<file path="config.mk">
export PLATFORM = ihp-sg13g2
export DESIGN_NAME = cache_test_monitor
export DESIGN_NICKNAME = d
export VERILOG_FILES = /design/src/rtl/cache_test_monitor.sv
export SDC_FILE = /design/constraint.sdc
export NUM_CORES = 1
export LEC_CHECK = 0
export BUFFER_PORTS_ARGS = -buffer_cell sg13g2_buf_2
export CAP_MARGIN = 20
export CORE_MARGIN = 17
export CORE_UTILIZATION = 57
export CTS_CLUSTER_SIZE = 4
export DETAILED_ROUTE_END_ITERATION = 10
export GPL_TIMING_DRIVEN = 1
export HOLD_SLACK_MARGIN = 0.03
export PLACE_DENSITY = 0.83
export SLEW_MARGIN = 20
export SYNTH_ARGS = -nofsm -noshare
export SYNTH_HDL_FRONTEND = slang
export SYNTH_SLANG_ARGS = --single-unit
</file>
<file path="constraint.sdc">
create_clock -name clk -period 1.3 [get_ports clk]
set_input_delay 0.26 -clock clk [delete_from_list [all_inputs] [get_ports clk]]
set_output_delay 0.26 -clock clk [all_outputs]
set_load 0.05 [all_outputs]
</file>
<file path="src/rtl/cache_test_monitor.sv">
// Pass/fail monitor for NUM_CH cache self-test channels: first-failure capture, index tracking, stall watchdog.
// Optional order check enabled by defining CACHE_MON_SEQ_CHECK_EN; all outputs registered (latency 1).
module cache_test_monitor #(
  parameter int NUM_CH         = 2,
  parameter int INDEX_WIDTH    = 8,
  parameter int TIMEOUT_CYCLES = 100000,
  localparam int CH_W          = (NUM_CH > 1) ? $clog2(NUM_CH) : 1,
  localparam int WD_W          = $clog2(TIMEOUT_CYCLES + 1)
) (
  input  logic                          clk,
  input  logic                          reset,
  input  logic [NUM_CH-1:0]             round_finish,
  input  logic [NUM_CH-1:0]             replace_wrong,
  input  logic [NUM_CH-1:0]             cacheres_wrong,
  input  logic [NUM_CH*INDEX_WIDTH-1:0] test_index,
  output logic [NUM_CH-1:0]             ch_done,
  output logic                          done,
  output logic                          pass,
  output logic                          fail,
  output logic [2:0]                    fail_code,
  output logic [CH_W-1:0]               fail_ch,
  output logic [INDEX_WIDTH-1:0]        fail_index
);

  typedef enum logic [1:0] {
    S_RUN  = 2'd0,
    S_PASS = 2'd1,
    S_FAIL = 2'd2
  } state_e;

  localparam logic [2:0] CODE_NONE     = 3'd0;
  localparam logic [2:0] CODE_REPLACE  = 3'd1;
  localparam logic [2:0] CODE_CACHERES = 3'd2;
  localparam logic [2:0] CODE_TIMEOUT  = 3'd3;
`ifdef CACHE_MON_SEQ_CHECK_EN
  localparam logic [2:0] CODE_SEQ      = 3'd4;
`endif

  state_e                               state_q, state_d;
  logic [NUM_CH-1:0]                    ch_done_q, ch_done_d;
  logic [NUM_CH-1:0][INDEX_WIDTH-1:0]   exp_q, exp_d;
  logic [WD_W-1:0]                      wd_q, wd_d;
  logic [2:0]                           fail_code_q, fail_code_d;
  logic [CH_W-1:0]                      fail_ch_q, fail_ch_d;
  logic [INDEX_WIDTH-1:0]               fail_index_q, fail_index_d;

  always_comb begin
    logic [INDEX_WIDTH-1:0] idx;
    logic [2:0]             code;
    logic                   err_found;
    logic                   any_rf;

    state_d      = state_q;
    ch_done_d    = ch_done_q;
    exp_d        = exp_q;
    wd_d         = wd_q;
    fail_code_d  = fail_code_q;
    fail_ch_d    = fail_ch_q;
    fail_index_d = fail_index_q;
    idx          = '0;
    code         = CODE_NONE;
    err_found    = 1'b0;
    any_rf       = 1'b0;

    if (state_q == S_RUN) begin
      // Ascending scan so the lowest failing channel is the one captured.
      for (int c = 0; c < NUM_CH; c++) begin
        idx  = test_index[c*INDEX_WIDTH +: INDEX_WIDTH];
        code = CODE_NONE;
        if (!ch_done_q[c]) begin
          if (round_finish[c]) begin
            any_rf = 1'b1;
            if (idx == exp_q[c]) begin
              if (&idx) ch_done_d[c] = 1'b1;
              else      exp_d[c]     = exp_q[c] + INDEX_WIDTH'(1);
            end else begin
`ifdef CACHE_MON_SEQ_CHECK_EN
              code = CODE_SEQ;
`else
              if (&idx) ch_done_d[c] = 1'b1;
`endif
            end
          end else if (replace_wrong[c]) begin
            code = CODE_REPLACE;
          end else if (cacheres_wrong[c]) begin
            code = CODE_CACHERES;
          end
        end
        if (code != CODE_NONE && !err_found) begin
          err_found    = 1'b1;
          fail_code_d  = code;
          fail_ch_d    = CH_W'(c);
          fail_index_d = idx;
        end
      end

      if (any_rf)                      wd_d = '0;
      else if (wd_q != {WD_W{1'b1}})   wd_d = wd_q + WD_W'(1);

      // Channel errors take precedence over a coincident timeout, and any failure over pass.
      if (err_found) begin
        state_d = S_FAIL;
      end else if (!any_rf && wd_q == WD_W'(TIMEOUT_CYCLES - 1)) begin
        state_d      = S_FAIL;
        fail_code_d  = CODE_TIMEOUT;
        fail_ch_d    = '0;
        fail_index_d = '0;
      end else if (&ch_done_d) begin
        state_d = S_PASS;
      end
    end
  end

  always_ff @(posedge clk) begin
    if (reset) begin
      state_q      <= S_RUN;
      ch_done_q    <= '0;
      exp_q        <= '0;
      wd_q         <= '0;
      fail_code_q  <= CODE_NONE;
      fail_ch_q    <= '0;
      fail_index_q <= '0;
    end else begin
      state_q      <= state_d;
      ch_done_q    <= ch_done_d;
      exp_q        <= exp_d;
      wd_q         <= wd_d;
      fail_code_q  <= fail_code_d;
      fail_ch_q    <= fail_ch_d;
      fail_index_q <= fail_index_d;
    end
  end

  assign ch_done    = ch_done_q;
  assign pass       = (state_q == S_PASS);
  assign fail       = (state_q == S_FAIL);
  assign done       = pass | fail;
  assign fail_code  = fail_code_q;
  assign fail_ch    = fail_ch_q;
  assign fail_index = fail_index_q;

endmodule

</file>
* Word-level counts from Yosys, hierarchy flattened
Cells that the tools add are included.
** Word-level totals
- Bits in registers :: 33
- Input port bits :: 24
- Output and inout bits :: 17
- Word-level logic and storage cells :: 70
** Operators by class
- Add/sub/neg operators :: 1
- Eq/ne operators :: 4
- Multiplexer cells :: 44
- Bitwise logic cells :: 1
- Reduce and logical (&&, ||, !) cells :: 14
** Operators with widths (number)
- $mux 17 :: 2
- $mux 8 :: 4
- $mux 2 :: 11
- $mux 1 :: 21
- $mux 3 :: 6
- $add 17x1->17 const B :: 1
- $eq 17x17->1 const B :: 1
- $ne 17x17->1 const B :: 1
- $reduce_and 8->1 :: 2
- $reduce_bool 3->1 :: 3
- $reduce_and 2->1 :: 3
- $eq 2x1->1 const B :: 1
- $eq 2x2->1 const B :: 1
- $logic_and 1x1->1 :: 2
- $logic_not 1->1 :: 2
- $logic_not 2->1 :: 1
- $reduce_bool 2->1 :: 1
- $or 1x1->1 :: 1

* Depth between registers and ports, before layout
Gate-level depths: netlist of the first run.
- Depth after elaboration :: 14
- Depth in mapped cells :: 7
- Gate-level depth less buffers :: 5

* Worst setup path before layout of the first run
OpenSTA, ideal clock, no wires.
- Path kind :: register -> register
- Start point :: register ch_done_q[0] (netlist: ch_done[0])
- End point :: register state_q[0]
- Library setup time :: 0.127 ns
- Arrival time :: 1.098 ns
- Data required time :: 1.173 ns
- Path slack :: 0.075 ns
- Cell stages (with the launch flop) :: 8
- Buffers on the path :: 2
- Period minus slack after synthesis :: 1.225 ns
- Cells stage by stage :: dfrbpq_1 > nor2_1 > nand2b_1 > buf_1 > and2_1 > buf_2 > nand2_1 > o21ai_1
** Between the ends
- Word-level cells in the longest chain between the ends :: 11
- Elaborated cells on any way between the ends :: 22
- Those cells by class :: mux (14); reduce/logical (8)
** RTL lines
- start, declared :: RTL line 40 : logic [NUM_CH-1:0] ch_done_q, ch_done_d;
- start signal, assigned :: RTL line 125 : ch_done_q <= ch_done_d;
- $mux 2 :: RTL line 70 : if (!ch_done_q[c]) begin
- $mux 3 :: RTL line 65 : if (state_q == S_RUN) begin
- $reduce_bool 3->1 :: RTL line 89 : if (code != CODE_NONE && !err_found) begin
- $mux 1 :: RTL line 89
- $mux 1 :: RTL line 65
- $logic_not 1->1 :: RTL line 89
- $logic_and 1x1->1 :: RTL line 89
- $mux 1 :: RTL line 89
- $mux 1 :: RTL line 65
- $reduce_bool 3->1 (no line)
- $reduce_and 2->1 (no line)
- end signal, assigned :: RTL line 124 : state_q <= state_d;
- end, declared :: RTL line 39 : state_e state_q, state_d;
Several ways; a longest one is shown, not always the timed one. The select of a mux whose other input is x is not followed.
A chain may end at the register's enable or synchronous reset.

* Worst setup path in the final report of the first run
- Start point :: register wd_q[15]
- End point :: register wd_q[2]
** Between the ends
- Word-level cells in the longest chain between the ends :: 3
** RTL lines
- start, declared :: RTL line 42 : logic [WD_W-1:0] wd_q, wd_d;
- start signal, assigned :: RTL line 127 : wd_q <= wd_d;
- $ne 17x17->1 :: RTL line 98 : else if (wd_q != {WD_W{1'b1}}) wd_d = wd_q + WD_W'(1);
- $reduce_bool 2->1 (no line)
- $reduce_and 2->1 (no line)
No other way between the ends.

==> flow_summary.ini, run 1 <==
[run_status]
status = finished, final reports clean

[detailed_routing]
first_iter_violations = 115
via_per_inst = 5.910
drc_errors = 0
dr.pass1.iters = 4
wire_per_inst_um = 21.18
num_vias = 2234
finalWirelength_mm = 8.005
ant_nets = 0

[finish]
final_cells = 378
fin_util = 0.7380
final_layout_size_suffix_gt1_frac = 0.1799
finalInstanceArea_um2 = 4752
nets = 397
n_antenna_cell = 0
syn_to_final_growth_pct = 25.19

[clock_network]
h-tree-depth = 3
cts_buffer_depth = 2
root_buffer = buf_4
clk_latency_ns = 0.23
cts_tree = built
postCtsHoldBufs = 0
numCtsBuffers = 9
clock_sinks = 33
clkTransAtPathRegs_ns = 0.04

[worst_setup_path]
path_cells = nand4_1, nor4_1, a21o_1, buf_8, nor2_1, nor3_2
reg2reg_depth = 6
cp-end-kind = flip-flop
path_max_fanout = 8
crit_type = flip-flop to flip-flop
cp-start-kind = flip-flop
reg2reg_to = wd_q[2]
rr_startpoint = wd_q[15]
critPathRequiredTime_ns = 1.40
arrival_ns = 1.33
slowest_stage = nor4_1
slowest_delay_ns = 0.24
rrSetupSlack_ns = 0.06

[grt]
grt.overflow.total = 0
antenna_found_initial = 0
grt_max_degree = 9
grt_pass1_vias = 2147
grtUsagemetal4 = 0.002119
grt_first_pass_wirelength_mm = 12.59
use_metal3 = 0.1225
grt_usage = 0.08262
gr-max-usage-layer = Metal2
metal2_usage = 0.2193

[sta]
skew_ns = 0.007083
period_minus_slack_ns = 1.237
drv_fanout = 0
slew_headroom = 0.8957
setup_slack_ns = 0.06263
final.setup.tns_ns = 0
tightest_slew_ns = 0.2615
finalMaxSlewViolations = 0
fin_crit_sh = 0.9518
finalSetupViolCount = 0
hold_viol = 0
fmax_ghz = 0.8082

[power]
power.density_nw_per_um2 = 466.2
peakVddDrop_mv = 3.888
p_leak_nw = 126.5

[place]
io_buffers = 40
placed_cells = 360
place_congestion = 0.5468
placed_area_um2 = 4551
hpwl_mm = 6.338
dp_slack_ns = 0.03455

[logic_synthesis]
synth_largest_area_cell = dfrbpq_1
synth_seq_area_share = 0.4259
syn_inst = 267
syn_area_um2 = 3796
synth_top_area_frac = 0.4259
yosys_warnings = 1
avgSynthCellArea_um2 = 14.22
synth_cell_type_count = 30
ys_ff_latch = 33
yosys-top-cells-area = dfrbpq_1 43%, a21oi_1 9.3%, nand2_1 6.5%

[floorplan]
fp.dieH_um = 115.6
nWellTaps = 0
io_pins = 41
fp.dieW_um = 115.6
coreArea_um2 = 6439
die_area_um2 = 13360
rows = 21
start_util = 0.5895

[worst_hold_path]
min_to = wd_q[10]
hp-start = reset
min_path_cells = 2
hp-class = primary input to flip-flop

[run]
max_cap_viol_count = 0
==> report_power, final <==
| part | switching (mW) | internal, mW |
|---|---|---|
| registers | 0.0152 | 1.41 |
| logic | 0.182 | 0.0866 |
| clock network | 0.253 | 0.269 |
| total | 0.450 | 1.77 |
==> through the flow <==
stage               power, mW  hold WS [ns]
floorplan               1.609        0.2899
global placement        1.700        0.2614
detailed placement      1.705        0.2670
CTS                     2.224        0.2094
global route            2.294        0.2082
finish                  2.215        0.2173
==> how the worst max path moves through the flow <==
| stage | start | to | cells after the start |
|---|---|---|---|
| floorplan | ch_done[0] | state_q[0] | 7 |
| global placement | wd_q[1] | fail_index[1] | 8 |
| detailed placement | round_finish[1] | wd_q[10] | 7 |
| CTS | wd_q[1] | fail_index[6] | 8 |
| global route | wd_q[10] | fail_index[2] | 8 |
| finish | wd_q[15] | wd_q[2] | 6 |
==> repair_timing <==
item,4_1_cts,5_1_grt
gates resized for setup,0,3
setup buffers,0,2
setup endpoints to repair,0,15
==> sequential cells by signal, summed over array words and instances (netlist names) <==
register	count
state_q	2
fail_index	8
fail_code	3
wd_q	17
fail_ch	1
ch_done	2
==> cell usage in the layout (no fill, tap or decap) <==
master	Yosys	layout
a21oi_1	39	39
mux2_1	2	2
nand2b_1	2	2
dfrbpq_1	33	33
and4_1	4	4
buf_2	2	48
nor4_2	2	3
nand2_1	34	34
buf_1	10	27
buf_8	1	1
tiehi	1	33
nand3b_1	2	2
and3_1	1	1
a21oi_2	2	2
or2_1	5	5
or4_1	2	2
a221oi_1	3	3
a22oi_1	5	5
a21o_1	4	4
nor2b_1	7	7
nor3_2	3	3
nor4_1	8	7
nand3_1	16	16
o21ai_1	26	26
and2_1	5	5
inv_1	10	17
nor3_1	6	6
nand4_1	10	10
nor2_2	0	1
nor2_1	21	20
buf_4	1	10
==> cell usage after synthesis, drive strengths merged <==
cell type and instances:
or2 5, nand2 34, or4 2, o21ai 26
nand3b 2, and2 5, tiehi 1, a22oi 5
and3 1, nor3 9, a21o 4, dfrbpq 33
nand2b 2, inv 10, nor2b 7, a221oi 3
nand4 10, mux2 2, and4 4, a21oi 41
nor4 10, buf 14, nor2 21, nand3 16
==> cell families after synthesis <==
family	Yosys count	synth area share
buffers and inverters	24	0.04828
DFF	33	0.4259
and+or+nand+nor	128	0.3122
muxes	2	0.009561
AOI/OAI and AO/OA	79	0.2022
other	1	0.001912
==> worst max-delay path, delay by kind of cell (launching register included) <==
kind,cells,cell delay (ns)
AOI/OAI and AO/OA,1,0.22
buffers and inverters,1,0.11
DFF,1,0.21
and+or+nand+nor,4,0.57
==> metal layers <==
metal   up-vias  wire, um
Metal4        0       369
Metal5        -         0
Metal1     1168         -
Metal3       68      3457
Metal2      998      4178
==> cell type report <==
| type | count | area (um2) |
|---|---|---|
| Clock buffer | 9 | 130.6 |
| Multi-Input combinational cell | 209 | 2003 |
| Inverter | 10 | 54.43 |
| Sequential cell | 33 | 1617 |
| Tie cell | 33 | 239.5 |
| Timing Repair Buffer | 77 | 669.5 |
| Fill cell | 314 | 1687 |
| Clock inverter | 7 | 38.10 |
(Power assumes the default switching activity.)
==> run 2: changes to the inputs <==
- CORE_UTILIZATION: 57 -> 51
- PLACE_DENSITY: 0.83 -> 0.79
- clock period: 1.3 -> 1 ns (I/O delays scaled with it)
==> flow_summary.ini, run 2 (same netlist as run 1, synthesis figures left out) <==
[grt]
grt_pass1_vias = 2513
grt_max_degree = 9
antenna_found_initial = 0
grt_usage = 0.09151
grt.overflow.total = 0
grt_first_pass_wirelength_mm = 14.91

[detailed_routing]
wl_metal4_mm = 1.257
via_per_inst = 6.165
dr_wl_metal3_mm = 4.022
drc_errors = 0
wire_per_inst_um = 23.17
ant_nets = 0
route.layer.metal2.wl_mm = 5.225
num_vias = 2799
finalWirelength_mm = 10.52
first_iter_violations = 202
dr.pass1.iters = 5

[sta]
final.setup.tns_ns = -4.357
fmax_ghz = 0.7938
rsz0062_at_grt = yes
fin_crit_sh = 1.260
tightest_slew_ns = 0.2385
slew_headroom = 0.9049
finalMaxSlewViolations = 0
drv_fanout = 0
setup_slack_ns = -0.2598
hold_viol = 0
finalSetupViolCount = 31
period_minus_slack_ns = 1.260
skew_ns = 0.01137

[clock_network]
root_buffer = buf_4
cts_tree = built
clock_sinks = 33
h-tree-depth = 3
numCtsBuffers = 9
cts_buffer_depth = 2
clkTransAtPathRegs_ns = 0.05
clk_latency_ns = 0.23

[run_status]
status = finished, violations left
violations = setup timing

[floorplan]
io_pins = 41
fp.dieW_um = 120.3
coreArea_um2 = 7145
rows = 22
start_util = 0.5312
fp.dieH_um = 120.3
die_area_um2 = 14460
nWellTaps = 0

[power]
peakVddDrop_mv = 11.67
power.density_nw_per_um2 = 522.4
p_leak_nw = 131.6

[place]
placed_area_um2 = 5069
io_buffers = 40
placed_cells = 412
place_congestion = 0.4925
hpwl_mm = 6.921

[worst_setup_path]
rrSetupSlack_ns = -0.26
crit_type = flip-flop to flip-flop
path_max_fanout = 6
cp-start-kind = flip-flop
cp-end-kind = flip-flop
arrival_ns = 1.37
critPathRequiredTime_ns = 1.11

[worst_hold_path]
hp-class = primary input to flip-flop

[finish]
layout_commonest_cell = buf_1
nets = 473
top_register = wd_q
syn_to_final_growth_pct = 50.62
final_cells = 454
final_layout_size_suffix_gt1_frac = 0.2731
nFillCells = 293
final_cell_mix = 86 x buf_1, 46 x buf_2, 33 x a21oi_1, 33 x tiehi, 30 x nand2_1
finalInstanceArea_um2 = 5717
n_antenna_cell = 0
largest_reg_flops = 17

[run]
max_cap_viol_count = 0
run 2: timing repair:
| item | in CTS | in global routing |
|---|---|---|
| pin swaps | 19 | 26 |
| gates resized for setup | 20 | 30 |
| hold buffers | 0 | 0 |
| setup buffers | 8 | 18 |
| endpoints found under the setup margin | 34 | 35 |
run 2: path summary, 6_finish.rpt:
kind / start / end / depth (start not counted)
worst max-delay path: wd_q[2] / wd_q[15] / 8
worst min-delay path: reset / wd_q[8] / 2
worst max register to register: wd_q[2] / wd_q[15] / 8
worst min register to register: fail_code[2] / fail_code[2] / 2
run 2: worst max-delay path, cell delays in order, from the launching register on:
cell      delay (ns)
dfrbpq_1        0.19
nand3_1         0.09
buf_4           0.11
buf_8           0.08
nor4_2          0.20
buf_2           0.17
and2_1          0.14
and3_1          0.13
nor3_1          0.03
run 2: area by class of cell:
type | count | area (um2) | share of cell area
flip-flops and latches | 33 | 1640 | 0.2869
repair buffers | 153 | 1473 | 0.2577
clock inverters | 7 | 38.10 | 0.006665
multi-input cells | 209 | 2139 | 0.3742
inverters | 10 | 56.25 | 0.009838
clock buffers | 9 | 130.6 | 0.02285
tie cells | 33 | 239.5 | 0.04189
run 2: stage by stage:
step / worst slack, ns / util / hold slack (ns) / total power [mW]
finish: -0.2598 / 0.8002 / 0.1234 / 2.987
global route: -0.3102 / 0.8002 / 0.1058 / 3.100
CTS: -0.09615 / 0.7585 / 0.1132 / 2.962
detailed placement: -0.1341 / 0.7095 / 0.2618 / 2.261
global placement: -0.1264 / 0.7095 / 0.2584 / 2.255
floorplan: -0.1243 / - / 0.2899 / 2.104
run 2: layer usage:
layer,vias to the layer above,share of wire,GRT usage
Metal4,6,0.12,0.004931
Metal5,-,0.0013,0
Metal2,1249,0.50,0.2449
Metal1,1325,-,-
Metal3,219,0.38,0.1305
run 2: where the power goes:
part | switching, mW | internal, mW
combinational | 0.263 | 0.160
clock | 0.360 | 0.351
sequential | 0.0184 | 1.83
==> run 3: changes to the inputs <==
- BUFFER_PORTS_ARGS: -buffer_cell sg13g2_buf_2 -> unset
- CORE_UTILIZATION: 51 -> 60
- DONT_BUFFER_PORTS: unset -> 1
- clock period: 1 -> 1.28 ns (I/O delays scaled with it)
==> flow_summary.ini, run 3 (same netlist as run 1, synthesis figures left out) <==
[power]
swShare = 0.1975
p_sw_mw = 0.4329
p_leak_nw = 114.1
power_frac_comb = 0.076
peakVddDrop_mv = 5.420
power.density_nw_per_um2 = 495.8
p_clk_frac = 0.242
power_frac_seq = 0.682
internal_power_mw = 1.759

[grt]
grt_first_pass_wirelength_mm = 11.82
antenna_found_initial = 0
grt_pass1_vias = 2048
grt_max_degree = 28
grt_usage = 0.08189
grt.overflow.total = 0

[worst_setup_path]
slowest_stage = dfrbpq_1
cp-end-kind = flip-flop
reg2reg_depth = 6
arrival_ns = 1.32
path_cells = nand4_1, nor4_2, a21o_2, buf_1, o21ai_1, a21oi_1
slowest_delay_ns = 0.25
cp-start-kind = flip-flop
path_max_fanout = 6
reg2reg_to = wd_q[1]
crit_type = flip-flop to flip-flop
rrSetupSlack_ns = 0.05
critPathRequiredTime_ns = 1.37
rr_startpoint = wd_q[16]

[finish]
final_layout_size_suffix_gt1_frac = 0.07647
ff_latch_area_um2 = 1617
final_cell_mix = 39 x a21oi_1, 34 x nand2_1, 33 x dfrbpq_1, 33 x tiehi, 33 x buf_1
final_cells = 340
finalInstanceArea_um2 = 4422
layout_commonest_cell = a21oi_1
nets = 359
n_antenna_cell = 0
multi_input_area_um2 = 2023
largest_reg_flops = 17
syn_to_final_growth_pct = 16.49
nFillCells = 283
top_register = wd_q

[sta]
finalSetupViolCount = 0
tightest_slew_ns = 0.2653
hold_viol = 0
period_minus_slack_ns = 1.235
fmax_ghz = 0.8097
final.setup.tns_ns = 0
finalMaxSlewViolations = 0
skew_ns = 0.006250
holdWs_ns = 0.09251
setup_slack_ns = 0.04502
slew_headroom = 0.8942
drv_fanout = 0
fin_crit_sh = 0.9648

[detailed_routing]
ant_nets = 0
wl_metal4_um = 416
drc_errors = 0
dr.pass1.iters = 4
num_vias = 2148
dr_wl_metal3_mm = 3.310
route.layer.metal2.wl_mm = 3.850
wire_per_inst_um = 22.46
finalWirelength_mm = 7.637
first_iter_violations = 130
via_per_inst = 6.318

[floorplan]
start_util = 0.6339
die_area_um2 = 12890
fp.dieH_um = 113.5
fp.dieW_um = 113.5
coreArea_um2 = 5988
nWellTaps = 0
rows = 20
io_pins = 41

[run_status]
status = finished, final reports clean

[worst_hold_path]
min_to = wd_q[7]
hp-start = reset
hp-class = primary input to flip-flop
min_path_cells = 1

[clock_network]
h-tree-depth = 3
clock_sinks = 33
clkTransAtPathRegs_ns = 0.04
cts_buffer_depth = 2
root_buffer = buf_4
clk_latency_ns = 0.22
numCtsBuffers = 9
cts_tree = built

[place]
placed_cells = 321
place_congestion = 0.5219
placed_area_um2 = 4188
io_buffers = 0
hpwl_mm = 5.856
dp_slack_ns = 0.01350

[run]
max_cap_viol_count = 0
-- run 3: changes by cell type in the layout (fill, tap and decap cells not counted), moves of 5 or more --
cell,change
buf_1,-53
buf_4,-5
buf_2,-43
nor2_2,-9
a21oi_1,+6
dfrbpq_2,-13
a21oi_2,-6
nor2_1,+9
dfrbpq_1,+13
buf_8,-13
-- run 3: power by group through the flow --
| stage | combinational, mW | clock, mW | sequential, mW |
|---|---|---|---|
| global route | 0.185 | 0.591 | 1.50 |
| finish | 0.167 | 0.531 | 1.49 |
| global placement | 0.158 | 0 | 1.51 |
| CTS | 0.161 | 0.552 | 1.50 |
| detailed placement | 0.159 | 0 | 1.51 |
| floorplan | 0.130 | 0 | 1.50 |
-- run 3: critical path: cells and delay by family, from the launching register on --
| kind | cells | cell delay (ns) |
|---|---|---|
| flops | 1 | 0.25 |
| simple gates | 2 | 0.40 |
| buf+inv | 1 | 0.12 |
| compound gates | 3 | 0.35 |
-- run 3: repair_timing --
action | 4_1_cts | 5_1_grt
setup endpoints to repair | 2 | 23
pin swaps | 2 | 6
setup buffers | 0 | 3
resized for setup | 1 | 3
hold buffers | 0 | 0
cloned | 0 | 0
-- run 3: area by class of cell --
cell class	count	share of cell area
Inverter	10	0.01231
Sequential cell	33	0.3656
Multi-Input combinational cell	209	0.4575
Timing Repair Buffer	39	0.07222
Tie cell	33	0.05416
Clock inverter	7	0.008617
Clock buffer	9	0.02954
-- run 3: through the flow --
| step | util | total power, mW |
|---|---|---|
| 6_report | 0.7385 | 2.192 |
| 4_1_cts | 0.7294 | 2.208 |
| 2_1_floorplan | - | 1.634 |
| 3_3_place_gp | 0.6994 | 1.670 |
| 3_5_place_dp | 0.6994 | 1.671 |
| 5_1_grt | 0.7385 | 2.273 |
-- run 3: per-layer routing --
layer	GRT usage	part of all wire	vias up
Metal5	0	0.0077	-
Metal4	0	0.054	5
Metal3	0.1318	0.43	94
Metal2	0.2043	0.50	959
Metal1	-	-	1090
-- run 3: worst max-delay path by stage --
stage	from	slack, ns	endpoint	cells after the start
after floorplan	ch_done[0]	0.06	state_q[0]	7
after global placement	wd_q[1]	0.03	wd_q[10]	6
after detailed placement	wd_q[1]	0.01	wd_q[10]	6
after CTS	wd_q[1]	0.003	wd_q[15]	6
after global routing	wd_q[16]	-0.01	wd_q[1]	6
final	wd_q[16]	0.05	wd_q[1]	6
